[config.mk]
export PLATFORM = ihp-sg13g2
export DESIGN_NAME = wb_sig_reader_flat
export DESIGN_NICKNAME = d
export VERILOG_FILES = /design/src/rtl/wb_sig_reader_if.sv /design/src/rtl/wb_sig_reader.sv /design/src/flat_wrapper.sv
export SDC_FILE = /design/constraint.sdc
export NUM_CORES = 1
export LEC_CHECK = 0
export BUFFER_PORTS_ARGS = -buffer_cell sg13g2_buf_2
export CAP_MARGIN = 20
export CELL_PAD_IN_SITES_DETAIL_PLACEMENT = 1
export CELL_PAD_IN_SITES_GLOBAL_PLACEMENT = 1
export CORE_AREA = 22 22 246 271
export CTS_CLUSTER_DIAMETER = 40
export DETAILED_ROUTE_END_ITERATION = 8
export DIE_AREA = 0 0 268 293
export PLACE_DENSITY = 0.91
export SETUP_SLACK_MARGIN = 0.4
export SLEW_MARGIN = 20
export SYNTH_ARGS = -nofsm -noshare
export SYNTH_HDL_FRONTEND = slang
export SYNTH_SLANG_ARGS = --single-unit
[constraint.sdc]
create_clock -name clk -period 2.55 [get_ports clk]
set_clock_uncertainty 0.2 [all_clocks]
set_input_delay 0.765 -clock clk [delete_from_list [all_inputs] [get_ports clk]]
set_output_delay 0.765 -clock clk [all_outputs]
set_load 0.02 [all_outputs]
[src/rtl/wb_sig_reader_if.sv]
// Purpose: bundles the Wishbone B4 pipelined read port and the signature word stream of wb_sig_reader.
// Latency: none, wires only.
// Backpressure: wb_stall_i throttles requests; sig_ready_i throttles the stream.
// Ports: master = the reader (drives cyc/stb/adr, sinks ack/data, sources stream);
//        slave  = memory plus stream consumer (the opposite directions).
interface wb_sig_reader_if;
    logic        wb_cyc_o;
    logic        wb_stb_o;
    logic        wb_we_o;
    logic [3:0]  wb_sel_o;
    logic [31:0] wb_adr_o;
    logic        wb_stall_i;
    logic        wb_ack_i;
    logic [31:0] wb_dat_i;
    logic        sig_valid_o;
    logic        sig_ready_i;
    logic [31:0] sig_data_o;
    logic        sig_last_o;

    modport master (
        output wb_cyc_o, wb_stb_o, wb_we_o, wb_sel_o, wb_adr_o,
        input  wb_stall_i, wb_ack_i, wb_dat_i,
        output sig_valid_o, sig_data_o, sig_last_o,
        input  sig_ready_i
    );

    modport slave (
        input  wb_cyc_o, wb_stb_o, wb_we_o, wb_sel_o, wb_adr_o,
        output wb_stall_i, wb_ack_i, wb_dat_i,
        input  sig_valid_o, sig_data_o, sig_last_o,
        output sig_ready_i
    );
endinterface

[src/rtl/wb_sig_reader.sv]
// Purpose: Wishbone B4 pipelined initiator that reads words [begin, end) and streams them in address order.
// Latency: first request one cycle after start; a word acked at edge n is stream-valid after edge n.
// Backpressure: requests are credit-limited so outstanding + buffered never exceeds DEPTH; stream holds while !ready.
// Ports: clk, rst_n (async active-low); start_i/begin_addr_i/end_addr_i command; busy_o/done_o/err_o status;
//        bus = wb_sig_reader_if.master (Wishbone read port + sig_* stream).
// Optional: define WB_SIG_READER_TIMEOUT_EN to build the ack watchdog (TIMEOUT_CYCLES) and the err_o flag.

// Purpose: generic synchronous FIFO, power-of-two depth.
// Latency: a word written at edge n is readable after edge n.
// Backpressure: writes while full are dropped; the caller guarantees space.
module fifo #(
    parameter int WIDTH = 32,
    parameter int DEPTH = 4
) (
    input  logic                     clk,
    input  logic                     rst_n,
    input  logic                     wr_vld,
    input  logic [WIDTH-1:0]         wr_dat,
    input  logic                     rd_rdy,
    output logic                     rd_vld,
    output logic [WIDTH-1:0]         rd_dat,
    output logic [$clog2(DEPTH):0]   count
);
    localparam int            AW     = $clog2(DEPTH);
    localparam logic [AW:0]   FULL_C = (AW+1)'(DEPTH);

    logic [WIDTH-1:0] mem [DEPTH];
    logic [AW-1:0]    wr_ptr, rd_ptr;
    logic             wr_en, rd_en;

    assign rd_vld = (count != '0);
    assign rd_dat = mem[rd_ptr];
    assign wr_en  = wr_vld && (count != FULL_C);
    assign rd_en  = rd_rdy && rd_vld;

    always_ff @(posedge clk) begin
        if (wr_en) mem[wr_ptr] <= wr_dat;
    end

    always_ff @(posedge clk or negedge rst_n) begin
        if (!rst_n) begin
            wr_ptr <= '0;
            rd_ptr <= '0;
            count  <= '0;
        end else begin
            if (wr_en) wr_ptr <= wr_ptr + AW'(1);
            if (rd_en) rd_ptr <= rd_ptr + AW'(1);
            case ({wr_en, rd_en})
                2'b10:   count <= count + (AW+1)'(1);
                2'b01:   count <= count - (AW+1)'(1);
                default: count <= count;
            endcase
        end
    end
endmodule

module wb_sig_reader #(
    parameter int DEPTH          = 4,
    parameter int TIMEOUT_CYCLES = 1024
) (
    input  logic        clk,
    input  logic        rst_n,
    input  logic        start_i,
    input  logic [31:0] begin_addr_i,
    input  logic [31:0] end_addr_i,
    output logic        busy_o,
    output logic        done_o,
    output logic        err_o,
    wb_sig_reader_if.master bus
);
    localparam int            CW      = $clog2(DEPTH) + 1;
    localparam logic [CW-1:0] ONE_C   = CW'(1);
    localparam logic [CW:0]   DEPTH_C = (CW+1)'(DEPTH);

    typedef enum logic [1:0] {IDLE, ISSUE, DRAIN, FLUSH} state_t;

    state_t          state, state_nxt;
    logic [31:0]     next_adr, ack_adr, end_w;
    logic [31:0]     begin_in_w, end_in_w;
    logic [CW-1:0]   outstanding, outst_nxt;
    logic [CW-1:0]   fifo_cnt;
    logic [CW:0]     inflight;
    logic            credit, req_acc, ack_ok, last_req, abort;
    logic            start_acc, fifo_vld, fifo_pop, flush_empty;
    logic [32:0]     fifo_head;
    logic            unused_lsbs;

    assign begin_in_w  = {begin_addr_i[31:2], 2'b00};
    assign end_in_w    = {end_addr_i[31:2], 2'b00};
    assign unused_lsbs = &{1'b0, begin_addr_i[1:0], end_addr_i[1:0]};

    assign start_acc = (state == IDLE) && start_i;

    // Outstanding requests plus buffered words may never exceed the FIFO depth,
    // so every ack is guaranteed a slot.
    assign inflight = {1'b0, outstanding} + {1'b0, fifo_cnt};
    assign credit   = inflight < DEPTH_C;
    assign req_acc  = bus.wb_stb_o && !bus.wb_stall_i;
    assign ack_ok   = bus.wb_ack_i && (outstanding != '0);
    assign last_req = (next_adr == end_w - 32'd4);

    assign fifo_pop    = fifo_vld && bus.sig_ready_i;
    // FIFO will be empty after this edge (no pushes happen in FLUSH).
    assign flush_empty = (fifo_cnt == '0) || ((fifo_cnt == ONE_C) && fifo_pop);

    assign bus.wb_we_o  = 1'b0;
    assign bus.wb_sel_o = 4'hF;
    assign bus.wb_adr_o = next_adr;
    assign busy_o       = (state != IDLE);

    always_comb begin
        outst_nxt = outstanding;
        if (req_acc && !ack_ok)      outst_nxt = outstanding + ONE_C;
        else if (!req_acc && ack_ok) outst_nxt = outstanding - ONE_C;
        if (abort)                   outst_nxt = '0;
    end

    always_comb begin
        state_nxt    = state;
        bus.wb_cyc_o = 1'b0;
        bus.wb_stb_o = 1'b0;
        unique case (state)
            IDLE: begin
                if (start_i) state_nxt = (end_in_w > begin_in_w) ? ISSUE : FLUSH;
            end
            ISSUE: begin
                bus.wb_cyc_o = 1'b1;
                bus.wb_stb_o = credit;
                if (abort)                    state_nxt = FLUSH;
                else if (req_acc && last_req) state_nxt = DRAIN;
            end
            DRAIN: begin
                bus.wb_cyc_o = 1'b1;
                if (abort || (outst_nxt == '0)) state_nxt = FLUSH;
            end
            FLUSH: begin
                if (flush_empty) state_nxt = IDLE;
            end
            default: state_nxt = IDLE;
        endcase
    end

    always_ff @(posedge clk or negedge rst_n) begin
        if (!rst_n) begin
            state       <= IDLE;
            next_adr    <= '0;
            ack_adr     <= '0;
            end_w       <= '0;
            outstanding <= '0;
            done_o      <= 1'b0;
        end else begin
            state       <= state_nxt;
            outstanding <= outst_nxt;
            done_o      <= (state == FLUSH) && flush_empty;
            if (start_acc) begin
                next_adr <= begin_in_w;
                ack_adr  <= begin_in_w;
                end_w    <= end_in_w;
            end else begin
                if (req_acc) next_adr <= next_adr + 32'd4;
                if (ack_ok)  ack_adr  <= ack_adr + 32'd4;
            end
        end
    end

    // Acks return in request order, so ack_adr tracks the address of each returning word.
    fifo #(.WIDTH(33), .DEPTH(DEPTH)) u_fifo (
        .clk    (clk),
        .rst_n  (rst_n),
        .wr_vld (ack_ok),
        .wr_dat ({ack_adr == end_w - 32'd4, bus.wb_dat_i}),
        .rd_rdy (bus.sig_ready_i),
        .rd_vld (fifo_vld),
        .rd_dat (fifo_head),
        .count  (fifo_cnt)
    );

    assign bus.sig_valid_o = fifo_vld;
    assign bus.sig_data_o  = fifo_vld ? fifo_head[31:0] : 32'h0;
    assign bus.sig_last_o  = fifo_vld && fifo_head[32];

`ifdef WB_SIG_READER_TIMEOUT_EN
    localparam int            TW      = $clog2(TIMEOUT_CYCLES + 1);
    localparam logic [TW-1:0] TO_LAST = TW'(TIMEOUT_CYCLES - 1);

    logic [TW-1:0] to_cnt;
    logic          err_q;

    // Fires on the cycle that would be the TIMEOUT_CYCLES-th consecutive ack-less wait.
    assign abort = (outstanding != '0) && !bus.wb_ack_i && (to_cnt == TO_LAST);
    assign err_o = err_q;

    always_ff @(posedge clk or negedge rst_n) begin
        if (!rst_n) begin
            to_cnt <= '0;
            err_q  <= 1'b0;
        end else begin
            if (bus.wb_ack_i || (outstanding == '0) || abort) to_cnt <= '0;
            else                                                to_cnt <= to_cnt + TW'(1);
            if (start_acc)  err_q <= 1'b0;
            else if (abort) err_q <= 1'b1;
        end
    end
`else
    localparam int unused_timeout = TIMEOUT_CYCLES;
    assign abort = 1'b0;
    assign err_o = 1'b0;
`endif
endmodule

[src/flat_wrapper.sv]
// flat-port wrapper written by rule: the top's interface ports become plain ports
module wb_sig_reader_flat 
#(
    parameter int DEPTH          = 4,
    parameter int TIMEOUT_CYCLES = 1024
)
  (clk, rst_n, start_i, begin_addr_i, end_addr_i, busy_o, done_o, err_o, bus_wb_cyc_o, bus_wb_stb_o, bus_wb_we_o, bus_wb_sel_o, bus_wb_adr_o, bus_wb_stall_i, bus_wb_ack_i, bus_wb_dat_i, bus_sig_valid_o, bus_sig_data_o, bus_sig_last_o, bus_sig_ready_i);
  wb_sig_reader_if bus_i ();
  input  logic clk;
  input  logic rst_n;
  input  logic start_i;
  input  logic [31:0] begin_addr_i;
  input  logic [31:0] end_addr_i;
  output logic busy_o;
  output logic done_o;
  output logic err_o;
  output wire logic [$bits(bus_i.wb_cyc_o)-1:0] bus_wb_cyc_o;
  output wire logic [$bits(bus_i.wb_stb_o)-1:0] bus_wb_stb_o;
  output wire logic [$bits(bus_i.wb_we_o)-1:0] bus_wb_we_o;
  output wire logic [$bits(bus_i.wb_sel_o)-1:0] bus_wb_sel_o;
  output wire logic [$bits(bus_i.wb_adr_o)-1:0] bus_wb_adr_o;
  input wire logic [$bits(bus_i.wb_stall_i)-1:0] bus_wb_stall_i;
  input wire logic [$bits(bus_i.wb_ack_i)-1:0] bus_wb_ack_i;
  input wire logic [$bits(bus_i.wb_dat_i)-1:0] bus_wb_dat_i;
  output wire logic [$bits(bus_i.sig_valid_o)-1:0] bus_sig_valid_o;
  output wire logic [$bits(bus_i.sig_data_o)-1:0] bus_sig_data_o;
  output wire logic [$bits(bus_i.sig_last_o)-1:0] bus_sig_last_o;
  input wire logic [$bits(bus_i.sig_ready_i)-1:0] bus_sig_ready_i;
  assign bus_wb_cyc_o = bus_i.wb_cyc_o;
  assign bus_wb_stb_o = bus_i.wb_stb_o;
  assign bus_wb_we_o = bus_i.wb_we_o;
  assign bus_wb_sel_o = bus_i.wb_sel_o;
  assign bus_wb_adr_o = bus_i.wb_adr_o;
  assign bus_i.wb_stall_i = bus_wb_stall_i;
  assign bus_i.wb_ack_i = bus_wb_ack_i;
  assign bus_i.wb_dat_i = bus_wb_dat_i;
  assign bus_sig_valid_o = bus_i.sig_valid_o;
  assign bus_sig_data_o = bus_i.sig_data_o;
  assign bus_sig_last_o = bus_i.sig_last_o;
  assign bus_i.sig_ready_i = bus_sig_ready_i;
  wb_sig_reader #(.DEPTH(DEPTH), .TIMEOUT_CYCLES(TIMEOUT_CYCLES)) u_core (.clk(clk), .rst_n(rst_n), .start_i(start_i), .begin_addr_i(begin_addr_i), .end_addr_i(end_addr_i), .busy_o(busy_o), .done_o(done_o), .err_o(err_o), .bus(bus_i));
endmodule
# [Word-level counts from Yosys, hierarchy flattened]
# Memory sizes are Yosys's and may differ from the RTL's.
# Index checks and enable logic that the tools add are counted.
[classes] muxes=18 reduce_logical=26 order_cmp=2 addsub=10 eq_ne=13
[ops] op="2-to-1 mux 32 bit" count=5
[ops] op="adder 32 x 3 -> 32 bit (second input constant)" count=2
[ops] op="equality test 32 bit" count=2
[ops] op="greater-than comparator 32 bit" count=1
[ops] op="subtractor 32 x 3 -> 32 bit (second input constant)" count=1
[ops] op="logical AND 1 bit" count=11
[ops] op="2-to-1 mux 2 bit" count=5
[ops] op="one-hot mux 2 bit (4 select lines)" count=1
[ops] op="nonzero test 2 bit" count=4
[ops] op="adder 3 x 1 -> 3 bit (second input constant)" count=2
[ops] op="equality test 2 bit (second input constant)" count=3
[ops] op="zero test 3 bit" count=2
[ops] op="2-to-1 mux 3 bit" count=2
[ops] op="!= test 2 x 1 -> 1 bit (second input constant)" count=3
[ops] op="one-hot mux 3 bit (2 select lines)" count=1
[ops] op="nonzero test 3 bit" count=2
[ops] op="subtractor 3 x 1 -> 3 bit (second input constant)" count=2
[ops] op="adder 2 x 1 -> 2 bit (second input constant)" count=2
[ops] op="adder 3 x 3 -> 4 bit" count=1
[ops] op="equality test 2 x 1 -> 1 bit (second input constant)" count=2
[ops] op="< comparator 4 x 3 -> 1 bit (second input constant)" count=1
[ops] op="2-to-1 mux 1 bit" count=4
[ops] op="AND reduction 4 bit" count=1
[ops] op="equality test 3 x 1 -> 1 bit (second input constant)" count=1
[ops] op="other kinds (6)" count=8
[totals] mem_bits_rw=132 regBits=107 memories=1
[mem_list] name="u_core.u_fifo.mem" depth=4 width=33 rd=1 rd_ports_with_merged_regs=0 write_ports=1 line_no="wb_sig_reader.sv:27" source="logic [WIDTH-1:0] mem [DEPTH];"

# [Depth between registers and ports, before layout]
# Gate-level depths: netlist (run 1).
[depth] depth_word=11 depth_mapped=14 mapped_depth_nobuf=9

# [Modules after synthesis]
# A second synthesis (run 1) with hierarchy kept.
[unflattened] cells_unflattened=1372 hier_area_um2=25393.6
[by_module_without_submodules] module="wb_sig_reader" instances=1 area_per_inst_um2=13712.5 seq_area_each_um2=4702.9 cells_each=1000
[by_module_without_submodules] module="fifo" instances=1 area_per_inst_um2=11681.1 seq_area_each_um2=6809.4 cells_each=372

# [Least setup slack after synthesis (run 1)]
# OpenSTA, ideal clock, no wires.
[synth_path] path_kind="input port to flip-flop" start="in bus_wb_ack_i" end="reg u_core.ack_adr[31]" required_time_ns=2.224 path_stages=12 n_path_buf=4 setup_time_ns=0.126 t_arrival_ns=2.123 setup_slack_ns=0.101 cell_sequence="buf_4 -> nand4_1 -> buf_4 -> nor4_2 -> nand4_1 -> buf_4 -> nor4_2 -> nand4_1 -> buf_4 -> nor3_2 -> xnor2_1 -> o21ai_1"
[synth_between] elab_chain_cells=2
[synth_lines] item="start, declared" line_no="flat_wrapper.sv:23" source="input wire logic [$bits(bus_i.wb_ack_i)-1:0] bus_wb_ack_i;"
[synth_lines] item="logical AND 1 bit" line_no="wb_sig_reader.sv:99" source="assign ack_ok = bus.wb_ack_i && (outstanding != '0);"
[synth_lines] item="nonzero test 2 bit (no source line)"
[synth_lines] item="end signal, assigned" line_no="wb_sig_reader.sv:157" source="ack_adr <= begin_in_w;"
[synth_lines] item="end signal, assigned" line_no="wb_sig_reader.sv:161" source="if (ack_ok) ack_adr <= ack_adr + 32'd4;"
[synth_lines] item="end, declared" line_no="wb_sig_reader.sv:78" source="logic [31:0] next_adr, ack_adr, end_w;"
# No other way between the ends.
# A chain may end at the register's enable or synchronous reset.

# [Final worst setup path (run 1)]
[layout_path] start="reg u_core.end_w[3]" end="reg u_core.state[0]"
[layout_between] elab_chain_cells=5
[layout_lines] item="start, declared" line_no="wb_sig_reader.sv:78"
[layout_lines] item="start signal, assigned" line_no="wb_sig_reader.sv:158" source="end_w <= end_in_w;"
[layout_lines] item="subtractor 32 x 3 -> 32 bit" line_no="wb_sig_reader.sv:100" source="assign last_req = (next_adr == end_w - 32'd4);"
[layout_lines] item="equality test 32 bit" line_no="wb_sig_reader.sv:100"
[layout_lines] item="logical AND 1 bit" line_no="wb_sig_reader.sv:130" source="else if (req_acc && last_req) state_nxt = DRAIN;"
[layout_lines] item="!= test 2 x 1 -> 1 bit (no source line)"
[layout_lines] item="AND reduction 4 bit (no source line)"
[layout_lines] item="end signal, assigned" line_no="wb_sig_reader.sv:152" source="state <= state_nxt;"
[layout_lines] item="end, declared" line_no="wb_sig_reader.sv:77" source="state_t state, state_nxt;"
# No other way between the ends.

==> run metrics, run 1 <==
post-synthesis xor/xnor area fraction=between 5 and 6%; CP arrival=about 2.6 ns; routed wire length per instance=between 40 and 50 µm; Design Power=approximately 23 mW; Final Hold Fails=0; sequential-to-total area share from yosys stat=44.1%; period utilization=100%; Total Die Area=between 70000 and 80000 µm²; complex-gate fraction of the synthesized area=under 10%; total clock sinks=roughly 240; Clk pin slew, worst setup/hold paths=about 0.03 ns; reg2reg setup slack=-0.00001 ns; top cells by area in the synthesized netlist=sg13g2_dfrbpq_1 44%, sg13g2_mux2_1 11%, sg13g2_mux4_1 4.8%, sg13g2_xnor2_1 3.9%, sg13g2_o21ai_1 3.9%; actual transition at the worst max-transition pin=0.464 ns; gr ovfl total=0; IO buf count=around 170; Final Cell Area=between 30000 and 40000 µm²; flops & latches, synth=~240; failing checks=negative setup slack; antenna fix cells=0; critical path data required time=2.57 ns; Final WS setup=-0.0000149 ns; pin count of the biggest net entering global routing=9; category of the critical setup timing path=flop to flop; Die H=about 290 µm; Leak Pwr=about 1400 nW; final-layout worst hold slack=about 0.12 ns; sort of element at the start of the critical path=flop; Top Ports=about 180; Std-Cell Rows=65; area of the mapped netlist=between 20000 and 30000 µm²; fill cell instance count of the final layout=around 3400; highest attainable clock frequency=0.392 GHz; via count=13975; Routed WL=around 82000 µm; category of the worst setup path capture point=flop; total power density per cell area=between 600 and 700 nW/µm²; first-pass GRT wire length=around 110000 µm; Hold Path Class=flop to flop; via count of the first global-routing pass=between 10000 and 15000; count of TritonRoute iterations in the first routing pass=4; detailed router's first-iteration violation count=between 1000 and 1500; placed instance count=1783; Synth Instances=1510; core region area=approximately 55000 µm²; non-filler instance count after layout=1973; worst r2r src=u_core.end_w[3]; share of cells above drive strength 1=between 20 and 25%; Clock H-tree levels=3; TritonCTS clock tree=built; gr usage total=12.0%; Post-DP HPWL=51900 µm; tightest slew margin relative to the limit=approximately four fifths; area fraction in and, or, nand and nor cells after synthesis=between 10% and 20%; Post-synth top flop=sg13g2_dfrbpq_1; launching instance or port of the critical path=u_core.end_w[3]; Yosys top cell by area=sg13g2_dfrbpq_1; share of Yosys cell area claimed by the top area cell type=~44%; final weighted congestion of routability-driven global placement=about 0.55; fin nets=about 2000; utilization after layout=approximately three fifths; Worst setup endpoint=u_core.state[0]; total CTS buffers=56; number of max-cap violations=0; Die W=268 µm; vias per cell=between 7 and 8; number of max-fanout violations in the final report=0; RSZ-0062 raised after global routing=yes; Post-route DRC=0; multiplexer area fraction after synthesis=~16%; worst voltage drop across the vdd grid=around 19 mV; number of setup violations in the final report=1; relative area change from synthesis to final layout=28.1%; initial cell density of the core=between 40% and 50%; Final min period=between 2 and 3 ns; number of antenna violations at the first check in global routing=0; run status=complete, but fails checks; dominant combinational cell family by area after synthesis=simple AND/OR/NAND/NOR gates; most common library cells after synthesis=235 x sg13g2_dfrbpq_1, 159 x sg13g2_mux2_1, 140 x sg13g2_buf_1; Max Fanout on Critical Path=6; Clk Tree Root Cell=sg13g2_buf_8; number of tap instances=0; clock latency on the worst-skew pair=0.34 ns; residual antenna-violating net count after detailed routing=0; Bufs on Longest Clock Path=3; Yosys warning total=1; most repeated cell in the gate-level netlist after synthesis=sg13g2_dfrbpq_1; r2r endpoint=u_core.state[0]; placed standard-cell area=roughly 28000 µm²; depth of the most critical reg-to-reg path=13; count of distinct cell types in the synthesized netlist=38; mean instance size in the synthesized netlist=around 17 µm²; number of pins exceeding their max-slew limit in the final report=0
## report_power, final
| part | total, mW | internal [mW] | switching, mW |
|---|---|---|---|
| registers | 8.69 | 7.47 | 1.21 |
| clock network | 5.46 | 3.86 | 1.60 |
| logic | 8.89 | 4.44 | 4.45 |
| total | 23.0 | 15.8 | 7.26 |
## worst max-delay path, stage by stage, from the launching register on
cell	delay [ns]
sg13g2_dfrbpq_2	0.20
sg13g2_buf_8	0.08
sg13g2_or3_2	0.24
sg13g2_nor3_2	0.21
sg13g2_buf_2	0.18
sg13g2_mux2_1	0.18
sg13g2_a221oi_1	0.13
sg13g2_and4_1	0.21
sg13g2_nand4_1	0.19
sg13g2_buf_1	0.14
sg13g2_nor4_2	0.14
sg13g2_buf_2	0.15
sg13g2_o21ai_1	0.08
sg13g2_nor2b_2	0.11
## stage by stage
stage               setup TNS (ns)  worst slack, ns
detailed placement          -0.202          -0.0815
CTS                              0            0.302
floorplan                        0            0.128
finish                  -0.0000149       -0.0000149
global placement            -0.327           -0.104
global route                -0.116          -0.0645
## cell families (layout without fill, tap and decap cells)
kind of cell,Yosys count,in the layout
AOI/OAI and AO/OA,241,241
xor gates and xnor gates,102,102
buffers and inverters,256,581
DFF,235,235
muxes,192,192
other,2,140
and+or+nand+nor,482,482
## routing by layer
metal   track usage, %  up-vias  wire length (µm)
Metal5               0        -               111
Metal3            15.4      895             29200
Metal4            2.12       25              8600
Metal2            32.7     6871             44000
Metal1               -     6184                 -
## worst min-delay path by stage
stage / from / to / cells after the start
after global routing: u_core.u_fifo.mem[2][20] / u_core.u_fifo.mem[2][20] / 1
final: u_core.u_fifo.mem[1][16] / u_core.u_fifo.mem[1][16] / 1
after global placement: u_core.u_fifo.mem[3][32] / u_core.u_fifo.mem[3][32] / 2
after CTS: u_core.u_fifo.mem[1][32] / u_core.u_fifo.mem[1][32] / 2
after detailed placement: u_core.u_fifo.mem[1][32] / u_core.u_fifo.mem[1][32] / 2
after floorplan: u_core.u_fifo.mem[1][32] / u_core.u_fifo.mem[1][32] / 2
## repair_timing
| action | 4_1_cts | 5_1_grt |
|---|---|---|
| hold buffers | 0 | 0 |
| resized for setup | 87 | 104 |
| setup buffers | 45 | 53 |
| endpoints found under the setup margin | 61 | 99 |
| pin swaps | 42 | 54 |
## final cells by class
type / count / area [µm²] / share of cell area (%)
multi-input combinational: 1017 / 12800 / 38.4
sequential: 235 / 11600 / 34.5
timing repair buffer: 425 / 4480 / 13.4
clock buffer: 76 / 3080 / 9.20
tie: 140 / 1020 / 3.04
inverter: 64 / 350 / 1.05
clock inverter: 16 / 127 / 0.380
## flip-flops by register name, indices dropped and copies added, names as in the netlist
| name | flops |
|---|---|
| u_core.u_fifo.rd_ptr | 2 |
| u_core.state | 2 |
| u_core.ack_adr | 30 |
| u_core.u_fifo.count | 3 |
| u_core.outstanding | 3 |
| u_core.u_fifo.mem | 132 |
| u_core.end_w | 30 |
| u_core.u_fifo.wr_ptr | 2 |
| u_core.done_o | 1 |
| u_core.bus.wb_adr_o | 30 |
## layout by cell type (no fill, tap or decap), types with 59 or more instances in the layout
master	instances
sg13g2_a21oi_1	69
sg13g2_buf_1	176
sg13g2_buf_16	66
sg13g2_buf_2	185
sg13g2_buf_8	59
sg13g2_dfrbpq_1	214
sg13g2_inv_1	67
sg13g2_mux2_1	159
sg13g2_nand2_1	84
sg13g2_nor2_1	66
sg13g2_o21ai_1	113
sg13g2_tiehi	136
sg13g2_xnor2_1	71
No activity file was read; power rests on OpenSTA's default activity.
==> run 2, diff against run 1 <==
REMOVE_ABC_BUFFERS = 1   (was unset)
SKIP_LAST_GASP = 1   (was unset)
==> run metrics, run 2 (same netlist as run 1, synthesis figures left out) <==
residual antenna-violating net count after detailed routing=0 (unchanged); number of instances on the worst hold path=2 (+1); setup_tns=0 ns (+0.0000149 ns); tightest slew margin relative to the limit=86.8% (+5.3 points); Total Die Area=78500 µm² (unchanged); RSZ-0062 raised after global routing=yes; number of pins exceeding their max-slew limit in the final report=0 (unchanged); final weighted congestion of routability-driven global placement=0.552 (+0.31%); ordered cell list for the critical path=buf_2, nor2b_1, a21oi_1, o21ai_1, a21oi_1, o21ai_1, nand3_1, a221oi_1, o21ai_1, a221oi_1; Final min period=2.35 ns (-0.199 ns); category of the worst setup path capture point=flop; Final Hold Fails=0 (unchanged); highest attainable clock frequency=0.425 GHz (+8.5%); actual transition at the worst max-transition pin=0.332 ns (-0.133 ns); clock latency on the worst-skew pair=0.33 ns (about the same); gr usage total=12.1% (+0.13 points); IO buf count=165 (unchanged); Max Fanout on Critical Path=2 (-4); Clk Tree Root Cell=sg13g2_buf_8; via count=13859 (-0.83%); number of max-cap violations=0 (unchanged); sort of element at the start of the critical path=primary input; highest-count cells in the layout ignoring fill and taps=214 x sg13g2_dfrbpq_1, 185 x sg13g2_buf_2, 168 x sg13g2_buf_1; number of tap instances=0 (unchanged); Die W=268 µm (unchanged); number of antenna violations at the first check in global routing=0 (unchanged); count of TritonRoute iterations in the first routing pass=5 (+1); Top Ports=178 (unchanged); Std-Cell Rows=65 (unchanged); Metal2 Routed Length=44300 µm (+0.70%); Post-route DRC=0 (unchanged); Metal3 wirelength from detailed routing=28900 µm (-0.82%); antenna fix cells=0 (unchanged); run status=complete, no violations; routed wire length per instance=40.6 µm (-2.2%); CP max stage cell=sg13g2_a221oi_1; non-filler instance count after layout=1962 (-0.56%); relative area change from synthesis to final layout=26.8%; total power density per cell area=688 nW/µm² (-0.20%); category of the critical setup timing path=primary input to flop; first-pass GRT wire length=109000 µm (+1.5%); gr ovfl total=0 (unchanged); worst voltage drop across the vdd grid=10.7 mV (-43%); period utilization=92.2% (-7.8 points); detailed router's first-iteration violation count=1104 (-6.8%); pin count of the biggest net entering global routing=9 (unchanged); via count of the first global-routing pass=13440 (+0.24%); vias per cell=7.06 (-0.27%); delay of the slowest critical-path stage=0.37 ns (+0.13 ns); depth of the most critical reg-to-reg path=11 (-2); initial cell density of the core=47.5% (unchanged); critical path data required time=2.53 ns (-0.04 ns); Leak Pwr=1420 nW (+0.92%); placed instance count=1786 (+0.17%); final-layout worst hold slack=0.0973 ns (-0.0231 ns); Routed WL=79700 µm (-2.7%); core region area=55000 µm² (unchanged); TritonCTS clock tree=built; leading cell type in the layout, fill and taps excluded=sg13g2_dfrbpq_1; number of max-fanout violations in the final report=0 (unchanged); length of routed Metal4 wiring=6410 µm (-25%); Hold Path Class=flop to flop; share of cells above drive strength 1=22.1% (-0.080 points); fin nets=2029 (-0.59%); Design Power=22.8 mW (-1.2%); number of setup violations in the final report=0 (-1); library cell appearing most often on the critical path=sg13g2_o21ai_1; CP arrival=2.33 ns (-0.24 ns); total CTS buffers=54 (-3.6%); Die H=293 µm (unchanged); top register by number of flip-flops=u_core.u_fifo.mem; Bufs on Longest Clock Path=3 (unchanged); Clock H-tree levels=3 (unchanged); max reg flops=132 (unchanged); Post-DP HPWL=51300 µm (-1.2%); total clock sinks=235 (unchanged); DP Worst Slack=-0.0388 ns (+0.0426 ns); Clk pin slew, worst setup/hold paths=0.02 ns (about the same); Final WS setup=0.199 ns (+0.199 ns); Post-CTS Hold Buffers=0 (unchanged)
==> run 2: changes by cell type in the layout (fill, tap and decap cells not counted), sizes merged <==
cell	previous run	this run
buf	501	485
inv	80	85
==> run 2: per-stage QoR <==
stage	util [%]	instance area [µm²]
2_1_floorplan	-	25400
3_3_place_gp	51.3	28200
3_5_place_dp	51.3	28200
4_1_cts	58.7	32200
5_1_grt	60.3	33100
6_report	60.3	33100
==> run 2: area by class of cell <==
cell class	instances	area, µm²
multi-input combinational	1017	12800
timing repair buffer	415	4350
fill	3415	21800
inverter	64	352
clock inverter	21	163
sequential	235	11600
clock buffer	70	2850
tie	140	1020
==> run 2: power breakdown <==
group / internal (mW) / switching, mW
Sequential: 7.47 / 1.21
Combinational: 4.52 / 4.40
Clock: 3.59 / 1.58
==> run 2: worst max-delay path: cells and delay by family <==
kind	cells	cell delay, ns
AOI/OAI and AO/OA	7	1.17
and+or+nand+nor	2	0.35
buffers and inverters	1	0.06
==> run 2: per-layer routing <==
| metal | track usage (%) | up-vias | share of wire [%] |
|---|---|---|---|
| Metal4 | 1.18 | 6 | 8.0 |
| Metal1 | - | 6157 | - |
| Metal5 | 0 | - | 0.026 |
| Metal2 | 33.7 | 6903 | 56 |
| Metal3 | 15.8 | 793 | 36 |
==> run 2: final timing paths <==
path                                     startpoint                  endpoint  slack [ns]
max                                 begin_addr_i[2]           u_core.state[1]        0.20
min                        u_core.u_fifo.mem[0][32]  u_core.u_fifo.mem[0][32]         0.1
max reg2reg                         u_core.end_w[7]           u_core.state[1]        0.24
min reg2reg                u_core.u_fifo.mem[0][32]  u_core.u_fifo.mem[0][32]         0.1
max in group asynchronous                     rst_n   u_core.u_fifo.rd_ptr[1]        1.02
min in group asynchronous                     rst_n          u_core.end_w[27]        0.67
==> run 2: what timing repair did <==
item                       CTS  global route
setup endpoints to repair   57            91
pin swaps                   36            39
hold endpoints to repair     0             0
setup buffers               49            36
gates resized for setup    103            84
==> run 3, diff against run 2 <==
CORE_AREA = 22 22 256 282   (was 22 22 246 271)
DIE_AREA = 0 0 278 304   (was 0 0 268 293)
PLACE_DENSITY = 0.88   (was 0.91)
clock period = 2.1 ns   (was 2.55 ns; I/O delays follow)
==> run metrics, run 3 (same netlist as run 1, synthesis figures left out) <==
pin count of the biggest net entering global routing=9 (unchanged); run status=complete, but fails checks; count of TritonRoute iterations in the first routing pass=5 (unchanged); total clock sinks=235 (unchanged); gr usage total=11.8% (-0.29 points); Max Fanout on Critical Path=5 (+3); Final WS setup=-0.310 ns (-0.509 ns); Hold Path Class=flop to flop; first-pass GRT wire length=114000 µm (+5.1%); Post-DP HPWL=53500 µm (+4.3%); period utilization=115%; Most Used Layer, Global Route=Metal2; Metal2 global-route usage=32.6% (-1.1 points); number of pins exceeding their max-slew limit in the final report=0 (unchanged); Clk Tree Root Cell=sg13g2_buf_8; number of instances on the worst hold path=2 (unchanged); capture endpoint of the worst hold path=u_core.u_fifo.mem[0][32]; failing checks=negative setup slack; share of cells above drive strength 1=25.2% (+3.1 points); fraction of Metal3 tracks used by global routing=15.1% (-0.66 points); actual transition at the worst max-transition pin=0.346 ns (+0.0139 ns); Std-Cell Rows=68 (+4.6%); final-layout worst hold slack=0.0883 ns (-0.00895 ns); ordered cell list for the critical path=nor4_1, buf_2, buf_1, nand2_2, or3_1, a221oi_1, and4_1, nand4_1, buf_2, nor4_2, buf_1, o21ai_1, nor2b_1; DP Worst Slack=-0.384 ns (-0.345 ns); category of the critical setup timing path=flop to flop; number of tap instances=0 (unchanged); clock latency on the worst-skew pair=0.33 ns (about the same); critical path data required time=2.11 ns (-0.42 ns); Clk pin slew, worst setup/hold paths=0.03 ns (about the same); number of max-fanout violations in the final report=0 (unchanged); fill cell instance count of the final layout=3759 (+10%); IO buf count=165 (unchanged); RSZ-0062 raised after global routing=yes; Top Ports=178 (unchanged); Routed WL=85500 µm (+7.3%); depth of the most critical reg-to-reg path=13 (+2); Design Power=29.0 mW (+27%); top register by number of flip-flops=u_core.u_fifo.mem; vias per cell=6.99 (-1.0%); residual antenna-violating net count after detailed routing=0 (unchanged); total CTS buffers=54 (unchanged); category of the worst setup path capture point=flop; delay of the slowest critical-path stage=0.22 ns (-0.15 ns); reg2reg setup slack=-0.31 ns (-0.55 ns); Total Die Area=84500 µm² (+7.6%); HP Start=u_core.u_fifo.mem[0][32]; number of antenna violations at the first check in global routing=0 (unchanged); fin nets=2197 (+8.3%); Die H=304 µm (+3.8%); Clock H-tree levels=3 (unchanged); setup_tns=-2.45 ns (-2.45 ns); total power density per cell area=817 nW/µm² (+19%); worst r2r src=u_core.end_w[13]; Bufs on Longest Clock Path=3 (unchanged); highest attainable clock frequency=approximately 0.41 GHz; Die W=278 µm (+3.7%); global-route Metal4 utilization=1.53% (+0.35 points); Leak Pwr=1610 nW (+13%); leading cell type in the layout, fill and taps excluded=sg13g2_buf_1; CP arrival=2.42 ns (+0.09 ns); Buf+Inv Stages, Crit Path=4 (+3); core region area=60100 µm² (+9.3%); r2r endpoint=u_core.state[0]; utilization after layout=59.1% (-1.1 points); tightest slew margin relative to the limit=86.2% (-0.55 points); relative area change from synthesis to final layout=36.0%; routed wire length per instance=40.1 µm (-1.2%); number of setup violations in the final report=16 (+16); worst voltage drop across the vdd grid=6.90 mV (-36%); highest-count cells in the layout ignoring fill and taps=255 x sg13g2_buf_1, 220 x sg13g2_dfrbpq_1, 211 x sg13g2_buf_2; family of cells with the greatest summed delay on the critical path=simple AND/OR/NAND/NOR gates; Post-route DRC=0 (unchanged); gr ovfl total=0 (unchanged); TritonCTS clock tree=built; final weighted congestion of routability-driven global placement=0.540 (-2.2%); number of max-cap violations=0 (unchanged); Final Hold Fails=0 (unchanged); initial cell density of the core=43.5% (-4.1 points); Final min period=approximately 2.4 ns; sort of element at the start of the critical path=flop; CP max stage cell=sg13g2_nor4_1; max reg flops=132 (unchanged); via count of the first global-routing pass=14132 (+5.1%); via count=14888 (+7.4%); detailed router's first-iteration violation count=1519 (+38%); antenna fix cells=0 (unchanged)
[run 3: tightest hold or removal path: cells and delay by family (launching register included)]
family	cells	cell delay, ns
DFF	1	0.18
and+or+nand+nor	1	0.04
AOI/OAI and AO/OA	1	0.04
[run 3: final cells by class]
| type | instances | area, µm² | share of cell area (%) |
|---|---|---|---|
| multi-input combinational | 1017 | 12900 | 36.4 |
| timing repair buffer | 583 | 6580 | 18.5 |
| clock buffer | 71 | 2920 | 8.21 |
| inverter | 64 | 370 | 1.04 |
| clock inverter | 20 | 161 | 0.455 |
| sequential | 235 | 11500 | 32.5 |
| tie | 140 | 1020 | 2.86 |
[run 3: per-stage QoR]
stage,area (µm²),cells
2_1_floorplan,25400,1456
3_3_place_gp,29600,1940
3_5_place_dp,29600,1940
4_1_cts,34500,2098
5_1_grt,35500,2130
6_report,35500,2130
[run 3: worst max-delay path by stage]
stage	startpoint	end	slack, ns	cells past startpoint
global route	u_core.end_w[13]	u_core.state[0]	-0.37	13
CTS	u_core.end_w[4]	u_core.state[1]	-0.11	14
floorplan	start_i	u_core.bus.wb_adr_o[24]	-0.52	6
finish	u_core.end_w[13]	u_core.state[0]	-0.31	13
global placement	bus_wb_ack_i	u_core.ack_adr[31]	-0.32	11
detailed placement	u_core.end_w[3]	u_core.state[1]	-0.38	11
[run 3: layer usage]
metal	wire length, µm	vias up
Metal1	-	6507
Metal2	46700	7406
Metal3	30400	967
Metal4	8370	8
Metal5	34	-
[run 3: timing repair]
| action | 4_1_cts | 5_1_grt |
|---|---|---|
| endpoints found under the setup margin | 151 | 163 |
| hold buffers | 0 | 0 |
| pin swaps | 70 | 58 |
| setup buffers | 67 | 32 |
| gates resized for setup | 193 | 111 |
[run 3: report_power, final]
part	total [mW]	switching (mW)	internal, mW
combinational	12.2	5.86	6.33
sequential	10.4	1.35	9.06
clock	6.43	1.96	4.46
total	29.0	9.17	19.9
